===== src/rtl/rv_pkg.sv =====
// Shared RV64I encoding constants and the ALU operation enum.
// Both the decoder and the execute-stage datapath import this package.
package rv_pkg;

  localparam int XLEN = 64;
  localparam int ILEN = 32;

  localparam logic [6:0] OPCODE_OP = 7'b0110011;

  localparam logic [2:0] F3_ADD_SUB = 3'b000;
  localparam logic [2:0] F3_SLL     = 3'b001;
  localparam logic [2:0] F3_SLT     = 3'b010;
  localparam logic [2:0] F3_SLTU    = 3'b011;
  localparam logic [2:0] F3_XOR     = 3'b100;
  localparam logic [2:0] F3_SRL_SRA = 3'b101;
  localparam logic [2:0] F3_OR      = 3'b110;
  localparam logic [2:0] F3_AND     = 3'b111;

  localparam logic [6:0] F7_BASE = 7'b0000000;
  localparam logic [6:0] F7_ALT  = 7'b0100000;

  typedef enum logic [3:0] {
    ADD,
    SUB,
    SLL,
    SRL,
    SRA,
    SLT,
    SLTU,
    XOR,
    OR,
    AND,
    ILLEGAL
  } alu_op_t;

  // Only the low six bits of rs2 select the shift distance on RV64.
  function automatic logic [5:0] shamt(input logic [XLEN-1:0] val);
    return val[5:0];
  endfunction

endpackage


===== src/rtl/alu_decode.sv =====
// Combinational R-type decoder: instruction word to alu_op_t.
// Anything that is not a supported OP-opcode encoding decodes to ILLEGAL.
module alu_decode
  import rv_pkg::*;
(
  input  logic [ILEN-1:0] instruction,
  output alu_op_t         op
);

  logic [6:0] opcode;
  logic [2:0] funct3;
  logic [6:0] funct7;
  logic       is_base;
  logic       is_alt;
  logic       unused_reg_fields;

  assign opcode  = instruction[6:0];
  assign funct3  = instruction[14:12];
  assign funct7  = instruction[31:25];
  assign is_base = (funct7 == F7_BASE);
  assign is_alt  = (funct7 == F7_ALT);

  // rd, rs1 and rs2 select registers upstream; they do not affect the op.
  assign unused_reg_fields = ^{instruction[24:15], instruction[11:7]};

  always_comb begin
    op = ILLEGAL;
    if (opcode == OPCODE_OP && (is_base || is_alt)) begin
      case (funct3)
        F3_ADD_SUB: op = is_alt ? SUB : ADD;
        F3_SRL_SRA: op = is_alt ? SRA : SRL;
        F3_SLL:     op = is_base ? SLL  : ILLEGAL;
        F3_SLT:     op = is_base ? SLT  : ILLEGAL;
        F3_SLTU:    op = is_base ? SLTU : ILLEGAL;
        F3_XOR:     op = is_base ? XOR  : ILLEGAL;
        F3_OR:      op = is_base ? OR   : ILLEGAL;
        F3_AND:     op = is_base ? AND  : ILLEGAL;
        default:    op = ILLEGAL;
      endcase
    end
  end

endmodule


===== src/rtl/alu.sv =====
// Registered 64-bit RV64I execute-stage ALU: decode, datapath mux and a
// single output register, so each result appears exactly one clock later.
module alu
  import rv_pkg::*;
(
  input  logic            clk,
  input  logic            rst_n,
  input  logic [XLEN-1:0] a,
  input  logic [XLEN-1:0] b,
  input  logic [ILEN-1:0] instruction,
  output logic [XLEN-1:0] out,
  output logic            illegal
);

  alu_op_t         op;
  logic [5:0]      sh;
  logic            lt_signed;
  logic            lt_unsigned;
  logic [XLEN-1:0] out_d, out_q;
  logic            illegal_d, illegal_q;

  alu_decode u_decode (
    .instruction (instruction),
    .op          (op)
  );

  assign sh          = shamt(b);
  assign lt_signed   = ($signed(a) < $signed(b));
  assign lt_unsigned = (a < b);

  always_comb begin
    out_d     = '0;
    illegal_d = 1'b0;
    case (op)
      ADD:     out_d = a + b;
      SUB:     out_d = a - b;
      SLL:     out_d = a << sh;
      SRL:     out_d = a >> sh;
      SRA:     out_d = $unsigned($signed(a) >>> sh);
      SLT:     out_d = {{(XLEN-1){1'b0}}, lt_signed};
      SLTU:    out_d = {{(XLEN-1){1'b0}}, lt_unsigned};
      XOR:     out_d = a ^ b;
      OR:      out_d = a | b;
      AND:     out_d = a & b;
      default: illegal_d = 1'b1;
    endcase
  end

  // Reset drops any in-flight result; both outputs read zero while held.
  always_ff @(posedge clk or negedge rst_n) begin
    if (!rst_n) begin
      out_q     <= '0;
      illegal_q <= 1'b0;
    end else begin
      out_q     <= out_d;
      illegal_q <= illegal_d;
    end
  end

  assign out     = out_q;
  assign illegal = illegal_q;

endmodule


===== config.mk =====
export PLATFORM = ihp-sg13g2
export DESIGN_NAME = alu
export DESIGN_NICKNAME = d
export VERILOG_FILES = /design/src/rtl/rv_pkg.sv /design/src/rtl/alu_decode.sv /design/src/rtl/alu.sv
export SDC_FILE = /design/constraint.sdc
export NUM_CORES = 1
export LEC_CHECK = 0
export BUFFER_PORTS_ARGS = -buffer_cell sg13g2_buf_2
export CAP_MARGIN = 40
export CORE_MARGIN = 20
export CORE_UTILIZATION = 45
export DETAILED_ROUTE_END_ITERATION = 10
export GPL_TIMING_DRIVEN = 0
export HOLD_SLACK_MARGIN = 0.05
export PLACE_DENSITY = 0.61
export SYNTH_ARGS = -nofsm -noshare
export SYNTH_HDL_FRONTEND = slang
export SYNTH_SLANG_ARGS = --single-unit

===== constraint.sdc =====
create_clock -name clk -period 6.7 [get_ports clk]
set_clock_uncertainty 0.2 [all_clocks]
set_input_delay 0.335 -clock clk [delete_from_list [all_inputs] [get_ports clk]]
set_output_delay 0.335 -clock clk [all_outputs]
set_load 0.1 [all_outputs]

[Word level (Yosys, flattened, before mapping)]
Cells that the tools add are included.
Widths: inputs -> output; s select.
Word-level totals
  bits in registers: 65
  input bits: 162
  output and inout bits: 65
  word-level logic and storage cells: 48
Operators by class
  $lt $le $gt $ge: 2
  reduce and logical (&&, ||, !) cells: 6
  add/sub/neg operators: 2
  eq/ne operators: 18
  bitwise logic cells: 3
  shift-type cells: 3
  muxes and demuxes: 12
Operators with widths (number)
  $pmux 64 s10: 1
  $lt 64x64->1: 2
  $add 64x64->64: 1
  $and 64x64->64: 1
  $or 64x64->64: 1
  $shl 64x6->64: 1
  $shr 64x6->64: 1
  $sshr 64x6->64: 1
  $sub 64x64->64: 1
  $xor 64x64->64: 1
  $pmux 4 s8: 1
  $mux 4: 5
  $eq 4x3->1 const B: 4
  $eq 7x6->1 const B: 2
  $eq 3x3->1 const B: 4
  $reduce_or 10->1: 1
  $eq 4x2->1 const B: 2
  $eq 4x4->1 const B: 2
  $logic_not 7->1: 1
  $eq 3x2->1 const B: 2
  $eq 4x1->1 const B: 1
  $logic_not 4->1: 1
  $mux 2: 2
  $eq 3x1->1 const B: 1
  5 further kinds: 6

[Longest topological paths before layout]
Gate-level depths: netlist (run 1).
  depth after elaboration: 7
  depth in mapped cells: 20

[Modules after synthesis]
A second synthesis (run 1) with hierarchy kept.
Second synthesis, totals
  cells, all modules: 3426
  area, all modules: 38134.1 um2
Modules (own cells, without submodules)
  alu: area each 37843.8 um2, instances 1, seq. area each 3184.3 um2, cells each 3396
  alu_decode: area each 290.3 um2, instances 1, seq. area each 0.0 um2, cells each 30

[Worst setup path before layout (run 1)]
OpenSTA, ideal clock, no wires.
  kind: input port to flip-flop
  from: input b[0]
  to: register out_q[61], in the netlist out[61]
  path slack: 3.980 ns
  setup time: 0.121 ns
  data arrival time: 2.400 ns
  cell stages on the path: 19
  cells stage by stage: buf_8 > buf_16 > nor2b_2 > a221oi_1 > a221oi_1 > nand4_1 > and4_1 > a221oi_1 > a21o_1 > buf_8 > a21o_2 > nand4_1 > a22oi_1 > nand4_1 > o21ai_1 > buf_2 > xnor2_1 > a221oi_1 > inv_1
Between the ends
  longest elaborated chain between the ends: 2
  elaborated cells on any way between the ends: 6
RTL lines
  start: declaration: RTL line alu.sv:9  | input logic [XLEN-1:0] b,
  $sub 64x64->64 (tied with other cells): RTL line alu.sv:36  | SUB: out_d = a - b;
  $pmux 64 s10 (*): RTL line alu.sv:34  | case (op)
  via out_d[61]: RTL line alu.sv:19  | logic [XLEN-1:0] out_d, out_q;
  end signal: assignment: RTL line alu.sv:55  | out_q <= out_d;
  end: declaration: RTL line alu.sv:19
The timed path passes the listed nets; every way through them passes the cells marked *.

[Final worst setup path (run 1)]
  from: input b[0]
  to: register out_q[57], in the netlist out[57]
Same word-level chain as after synthesis.

==> results of run 1 <==
## metal layers
layer,share of wire,wire [µm]
Metal5,0.052,8940
Metal2,0.35,61400
Metal3,0.41,70600
Metal4,0.19,32400
## layout make-up
type	count	area (µm²)
clock buffer	17	771
inverter	118	644
sequential	65	3180
fill	5267	40400
buffer	408	3220
multi-input combinational	2751	29900
clock inverter	15	81.6
timing repair buffer	377	2920
## path summary, 6_finish.rpt
| kind | from | endpoint | slack, ns | depth (start not counted) |
|---|---|---|---|---|
| setup / recovery | b[0] | out[57] | 1.15 | 25 |
| hold / removal | b[6] | out[6] | 0.18 | 3 |
| max in group asynchronous | rst_n | out[15] | 5.09 | 4 |
| min in group asynchronous | rst_n | illegal | 0.37 | 2 |
## placed cells by master, fill, tap and decap left out, drive strengths merged
master and instances:
a21o 87, a21oi 295, a221oi 93, a22oi 102, and2 95, and3 17
and4 8, buf 801, dfrbpq 65, dlygate4sd3 1, inv 133, mux2 368
mux4 27, nand2 309, nand2b 98, nand3 92, nand3b 7, nand4 36
nor2 362, nor2b 87, nor3 81, nor4 26, o21ai 388, or2 31
or3 12, or4 9, xnor2 82, xor2 39
## per-stage QoR
step | utilization | worst slack [ns]
final | 0.502 | 1.15
after global routing | 0.502 | 1.27
after CTS | 0.502 | 1.45
after detailed placement | 0.492 | 1.15
after global placement | 0.467 | 2.68
after floorplan | - | 3.98
## timing repair
action,CTS,global route
resized for setup,0,0
hold endpoints to repair,1,0
setup endpoints to repair,0,0
hold buffers,1,0
setup buffers,0,0
## registers in the layout (all words and copies together), names as in the netlist
| register | flops |
|---|---|
| out | 64 |
| illegal | 1 |
## kinds of logic (layout without fill, tap and decap cells)
kind of cell / Yosys count / in the layout
xor+xnor: 121 / 121
compound gates: 965 / 965
mux: 395 / 395
simple gates: 1270 / 1270
flops: 65 / 65
buf+inv: 526 / 935
## power groups by stage
stage	Sequential (µW)	Combinational (µW)	Clock, µW
finish	548	1230	549
global route	548	1280	596
CTS	548	1170	567
detailed placement	552	1160	0
global placement	552	1110	0
floorplan	621	741	0
==> impl_metrics.tcl, run 1 <==
set metrics [dict create \
    dieArea_um2 107000 \
    path_max_fanout 8 \
    cp_num_buf_inv 15 \
    switching_share 0.414 \
    drive_gt1_frac 0.0536 \
    grt_util_all_layers 0.206 \
    pwr-share-clk 0.236 \
    ys_warn_count 1 \
    synthDistinctLibCells 39 \
    clockBufferDepth 2 \
    die_w_um 327 \
    synth_comb_area_leader "simple AND/OR/NAND/NOR gates" \
    power.internal_uw 1360 \
    gp_congestion 0.832 \
    viasPerCell 7.86 \
    power.switching_uw 961 \
    cp_slowest_stage_delay_ns 0.38 \
    fin_area_um2 40700 \
    remaining_drc_errors 0 \
    combPwrFrac 0.528 \
    yosys.area_share.simple 0.289 \
    diodes 0 \
    power_uw 2320 \
    cts_tree "built" \
    crit_slowest_cell "buf_1" \
    ir_drop_mv 2.61 \
    rsz0062_at_grt "no" \
    drv_fanout 1 \
    fmax_mhz 180 \
    mappedNetlistArea_um2 37000 \
    power_density_nw_per_um2 57.0 \
    port_buffers 99 \
    metal4_usage 0.0803 \
    syn_inst 3342 \
    first_pass_iters 6 \
    nNetsFinal 3900 \
    path_delay_family "buffers and inverters" \
    synth.avg_cell_area_um2 11.1 \
    ios 227 \
    synthFlopType "dfrbpq_1" \
    grt_use_metal2 0.421 \
    fp.dieH_um 327 \
    grt_overflow 0 \
    leakage_uw 2.65 \
    synth-compound-area-share 0.265 \
    drt_first_iter_violations 3790 \
    cpMostUsedCell "buf_1" \
    tns_ns 0 \
    min_period_ns 5.55 \
    syn-num-nets 3504 \
    grt_max_degree 17 \
    hold_violations 0 \
    synth_area_leaders "mux2_1, o21ai_1, dfrbpq_1" \
    grt_pass1_vias 27200 \
    cts_sinks 65 \
    muxShareOfSynthArea 0.208 \
    htreeDepth 4 \
    yosysTopAreaCell "mux2_1" \
    finalSetupViolCount 0 \
    netlist.area_leader.share 0.181 \
    numCtsBuffers 17 \
    slew_viol_final 0 \
    final_antenna_net_count 0 \
    totalWireLength_mm 173 \
    ys_seq_elements 65 \
    path_class "in -> reg" \
    crit_path_start_kind "input port" \
    arrival_ns 5.45 \
    synth_common_cells "o21ai_1, mux2_1, nor2_1" \
    hp-class "in -> reg" \
    initial_core_util 0.456 \
    status "complete, but fails checks" \
    cap_violations 0 \
    grt_pass1_wl_mm 235 \
    core_um2 81100 \
    vias 29500 \
    place_hpwl_mm 147 \
    slew_headroom 0.744 \
    row_count 75 \
    yosysMostFrequentCell "o21ai_1" \
    synth_xor_area_frac 0.0475 \
    cts_root_buf "buf_16" \
    clkSlewWorstSetupHoldPaths_ns 0.02 \
    crit_required_ns 6.60 \
    busiest_layer "Metal2" \
    holdWs_ns 0.184 \
    wl_per_cell_um 46.2 \
    syn2layout_area_growth_pct 10.2 \
    min_period_over_period 0.829 \
    violations "fanout limit" \
    max_slew.worst_pin.slew_ns 0.641 \
    antenna_found_initial 1 \
    grt_use_metal3 0.314 \
    well_tap_count 0 \
    power_frac_seq 0.236 \
    place_area_um2 39900 \
    post-place-cells 3718 \
    fin_cells 3751 \
    synth-seq-area-share 0.0861 \
    cp-end-kind "flip-flop" \
]
No activity file was read; power rests on OpenSTA's default activity.
==> run 2, diff against run 1 <==
Settings changed: ABC_AREA set to 1.
Clock period 6.7 ns to 5.4 ns, I/O delays scaled along.
==> impl_metrics.tcl, run 2 <==
set metrics [dict create \
    mappedNetlistArea_um2 33900 \
    die_w_um 315 \
    leakage_uw 2.34 \
    synth_xor_area_frac 0.00471 \
    clkSlewWorstSetupHoldPaths_ns 0.03 \
    layout_commonest_cell "nand2_1" \
    min_period_over_period 0.734 \
    cts_tree "built" \
    ys_warn_count 1 \
    dieArea_um2 98900 \
    nNetsFinal 4081 \
    yosys.area_share.simple 0.396 \
    hp-class "in -> reg" \
    postLayoutCoreUtil 0.508 \
    status "complete, but fails checks" \
    grt_overflow 0 \
    power_density_nw_per_um2 64.1 \
    cp-end-kind "flip-flop" \
    cap_violations 0 \
    syn2layout_area_growth_pct 10.3 \
    drt_first_iter_violations 3979 \
    totalWireLength_mm 155 \
    netlist.area_leader.share 0.132 \
    path_class "in -> reg" \
    antenna_found_initial 1 \
    synthFlopType "dfrbpq_1" \
    gp_congestion 0.789 \
    ys_seq_elements 65 \
    path_max_fanout 8 \
    syn-num-nets 3732 \
    largest_reg_flops 64 \
    place_hpwl_mm 135 \
    tns_ns 0 \
    fp.dieH_um 315 \
    power_frac_seq 0.271 \
    cts_sinks 65 \
    yosysTopAreaCell "nand2_1" \
    postCtsSetupRepairBufs 0 \
    rsz0062_at_grt "no" \
    core_um2 73600 \
    synth_comb_area_leader "simple AND/OR/NAND/NOR gates" \
    synth_area_leaders "nand2_1, a21oi_1, o21ai_1" \
    viasPerCell 7.17 \
    wl_per_cell_um 39.3 \
    pwr-share-clk 0.273 \
    final_antenna_net_count 0 \
    power.internal_uw 1440 \
    final_cell_mix "nand2_1, a21oi_1, buf_1, nor2_1, o21ai_1" \
    syn_inst 3570 \
    well_tap_count 0 \
    diodes 0 \
    yosysMostFrequentCell "nand2_1" \
    synth_common_cells "nand2_1, a21oi_1, nor2_1" \
    port_buffers 140 \
    grt_util_all_layers 0.197 \
    row_count 71 \
    numCtsBuffers 17 \
    grt_max_degree 17 \
    initial_core_util 0.461 \
    grt_pass1_vias 25800 \
    synth.avg_cell_area_um2 9.50 \
    cts_resized 0 \
    arrival_ns 3.97 \
    crit_required_ns 5.40 \
    finalSetupViolCount 0 \
    drive_gt1_frac 0.104 \
    synthDistinctLibCells 36 \
    violations "fanout limit" \
    switching_share 0.400 \
    ctsHoldBuffers 0 \
    hold_violations 0 \
    power.switching_uw 960 \
    vias 28200 \
    first_pass_iters 6 \
    combPwrFrac 0.456 \
    power_uw 2400 \
    remaining_drc_errors 0 \
    drv_fanout 1 \
    clockBufferDepth 2 \
    crit_path_start_kind "input port" \
    slew_viol_final 0 \
    ios 227 \
    slew_headroom 0.794 \
    synth-compound-area-share 0.302 \
    min_period_ns 3.96 \
    htreeDepth 4 \
    ir_drop_mv 4.01 \
    muxShareOfSynthArea 0.0530 \
    fmax_mhz 252 \
    grt_pass1_wl_mm 211 \
    cts_root_buf "buf_8" \
    synth-seq-area-share 0.0939 \
    max_slew.worst_pin.slew_ns 0.516 \
]
==> run 2: cell types whose count changed in the layout (fill, tap and decap cells not counted), sizes merged, moves of 48 or more <==
| cell | change |
|---|---|
| buf | -179 |
| xnor2 | -72 |
| nor2 | +97 |
| nor3 | -48 |
| and2 | -66 |
| a22oi | -49 |
| mux2 | -269 |
| inv | +302 |
| a21oi | +196 |
| nand2 | +447 |
| nand3 | +53 |
==> run 2: cell type report <==
cell class                 count  area, µm²
buffer                       275       2700
clock buffer                  17        749
clock inverter                15       81.6
fill                        5034      36200
inverter                     420       2400
multi-input combinational   2810      25600
sequential                    65       3180
timing repair buffer         330       2650
==> run 2: layer usage <==
metal / vias to the layer above / track usage / wire length [µm]
Metal3: 2672 / 0.317 / 66800
Metal5: - / 0.0125 / 4770
Metal1: 12500 / - / -
Metal2: 12600 / 0.412 / 53600
Metal4: 361 / 0.0630 / 29400
==> run 2: cell families (layout without fill, tap and decap cells) <==
family / count (synthesis) / count (layout)
compound gates: 1060 / 1060
xor+xnor: 11 / 11
buf+inv: 695 / 1057
flops: 65 / 65
mux: 99 / 99
simple gates: 1640 / 1640
==> run 2: worst paths after layout <==
kind,slack [ns],start,cells after the start,endpoint
min in group asynchronous,0.26,rst_n,2,out[58]
max in group asynchronous,4.03,rst_n,5,out[42]
min,0.10,b[1],4,out[1]
max,1.44,b[1],20,out[56]
==> run 2: power groups by stage <==
stage,clock network [µW],logic (µW),registers [µW]
after floorplan,0,669,658
after global placement,0,997,657
after detailed placement,0,1030,657
after CTS,668,1030,650
after global routing,697,1150,650
final,655,1090,651
==> run 2: critical path, cell delays in order <==
cell and delay, ns:
buf_16 0.06, buf_16 0.06, buf_1 0.23, buf_1 0.19, buf_1 0.28, buf_1 0.18
buf_1 0.26, buf_1 0.23, buf_1 0.28, buf_1 0.23, buf_1 0.32, mux2_1 0.22
a21oi_1 0.16, o21ai_1 0.15, o21ai_1 0.14, o21ai_1 0.13, a22oi_1 0.15, or4_1 0.22
a21oi_1 0.12, nand2_1 0.07
==> run 2: stage by stage <==
step                      area, µm²  setup slack [ns]  instances  hold slack, ns
after floorplan               33900              2.33       3570           0.167
after global placement        35200              1.58       3710           0.407
after detailed placement      36600              1.19       3900           0.408
after CTS                     37400              1.53       3932          0.0852
after global routing          37400              1.35       3932          0.0640
final                         37400              1.44       3932           0.100
==> run 3, diff against run 2 <==
Clock period 5.4 ns to 4.05 ns, I/O delays scaled along.
==> impl_metrics.tcl, run 3 (same netlist as run 2, synthesis figures left out) <==
set metrics [dict create \
    status "complete, but fails checks" \
    violations "fanout limit" \
    well_tap_count 0 \
    ir_drop_mv 5.35 \
    fin_area_um2 37700 \
    cts_tree "built" \
    wl_metal3_mm 66.9 \
    row_count 71 \
    cts_root_buf "buf_8" \
    path_class "in -> reg" \
    wl_per_cell_um 39.2 \
    vias 28200 \
    min_period_over_period 0.971 \
    grt_util_all_layers 0.198 \
    htreeDepth 4 \
    cp-end-kind "flip-flop" \
    crit_path_start_kind "input port" \
    core_um2 73600 \
    antenna_found_initial 1 \
    place_hpwl_mm 135 \
    arrival_ns 3.92 \
    cap_violations 0 \
    largest_reg_flops 64 \
    slew_headroom 0.787 \
    hp-class "in -> reg" \
    dieArea_um2 98900 \
    layout_commonest_cell "nand2_1" \
    finalSetupViolCount 0 \
    clkSlewWorstSetupHoldPaths_ns 0.03 \
    slew_viol_final 0 \
    power_uw 3210 \
    totalWireLength_mm 155 \
    path_max_fanout 8 \
    drv_fanout 1 \
    first_pass_iters 8 \
    syn2layout_area_growth_pct 11.1 \
    grt_overflow 0 \
    drive_gt1_frac 0.104 \
    place_area_um2 36600 \
    wl_metal4_mm 28.8 \
    wirelength_metal2_mm 54.5 \
    min_period_ns 3.93 \
    leakage_uw 2.33 \
    numCtsBuffers 17 \
    initial_core_util 0.461 \
    die_w_um 315 \
    crit_start "b[1]" \
    clockBufferDepth 2 \
    grt_pass1_vias 25900 \
    grt_pass1_wl_mm 211 \
    hold_violations 0 \
    cts_sinks 65 \
    final_antenna_net_count 0 \
    gp_congestion 0.789 \
    power_density_nw_per_um2 85.1 \
    grt_max_degree 17 \
    port_buffers 140 \
    nNetsFinal 4102 \
    diodes 0 \
    max_slew.worst_pin.slew_ns 0.534 \
    viasPerCell 7.13 \
    final-seq-area_um2 3180 \
    drt_first_iter_violations 3846 \
    rsz0062_at_grt "no" \
    tns_ns 0 \
    min_from "b[10]" \
    ios 227 \
    final_cell_mix "nand2_1, a21oi_1, buf_1" \
    remaining_drc_errors 0 \
    multi_input_area_um2 25600 \
    fmax_mhz 254 \
    fillers 5017 \
    fp.dieH_um 315 \
    crit_required_ns 4.04 \
]
==> run 3: critical path, stage by stage <==
cell and delay (ns):
buf_16 0.06, buf_16 0.06, buf_1 0.23, buf_1 0.19, buf_1 0.28, buf_1 0.18, buf_1 0.26, buf_1 0.23
buf_1 0.28, buf_1 0.23, buf_1 0.33, mux2_1 0.22, a21oi_1 0.19, o21ai_1 0.20, and3_1 0.17, nand2b_1 0.07
a22oi_1 0.14, nor4_1 0.24, nand3_1 0.13
==> run 3: layer usage <==
layer | share of wire | vias to the layer above | GRT usage
Metal1 | - | 12600 | -
Metal2 | 0.35 | 12700 | 0.412
Metal3 | 0.43 | 2635 | 0.317
Metal4 | 0.19 | 329 | 0.0630
Metal5 | 0.030 | - | 0.0125
==> run 3: timing repair <==
| action | 4_1_cts | 5_1_grt |
|---|---|---|
| hold endpoints to repair | 10 | 2 |
| endpoints found under the setup margin | 0 | 8 |
| setup buffers | 0 | 7 |
| hold buffers | 11 | 3 |
| gates resized for setup | 0 | 2 |
==> run 3: cell type report <==
class | count | share of cell area
clock buffers | 17 | 0.0199
multi-input cells | 2810 | 0.680
inverters | 420 | 0.0636
clock inverters | 15 | 0.00217
repair buffers | 351 | 0.0777
flip-flops and latches | 65 | 0.0845
plain buffers | 275 | 0.0717
==> run 3: power by group <==
part	total (µW)	internal (µW)	switching, µW
Combinational	1470	451	1020
Sequential	867	867	0.0591
Clock	872	604	266
==> run 3: final timing paths <==
kind                           end  cells after the start
worst max-delay path       out[52]                     19
worst min-delay path       out[10]                      5
max in group asynchronous  out[42]                      5
min in group asynchronous  out[58]                      2
==> run 3: metrics by stage <==
step	setup WS (ns)	std cells	hold WS, ns	utilization
finish	0.119	3953	0.0816	0.512
global placement	0.295	3710	0.340	0.478
CTS	0.248	3943	0.0512	0.511
floorplan	1.05	3570	0.0995	-
global route	0.000123	3953	0.0557	0.512
detailed placement	-0.0882	3900	0.340	0.497
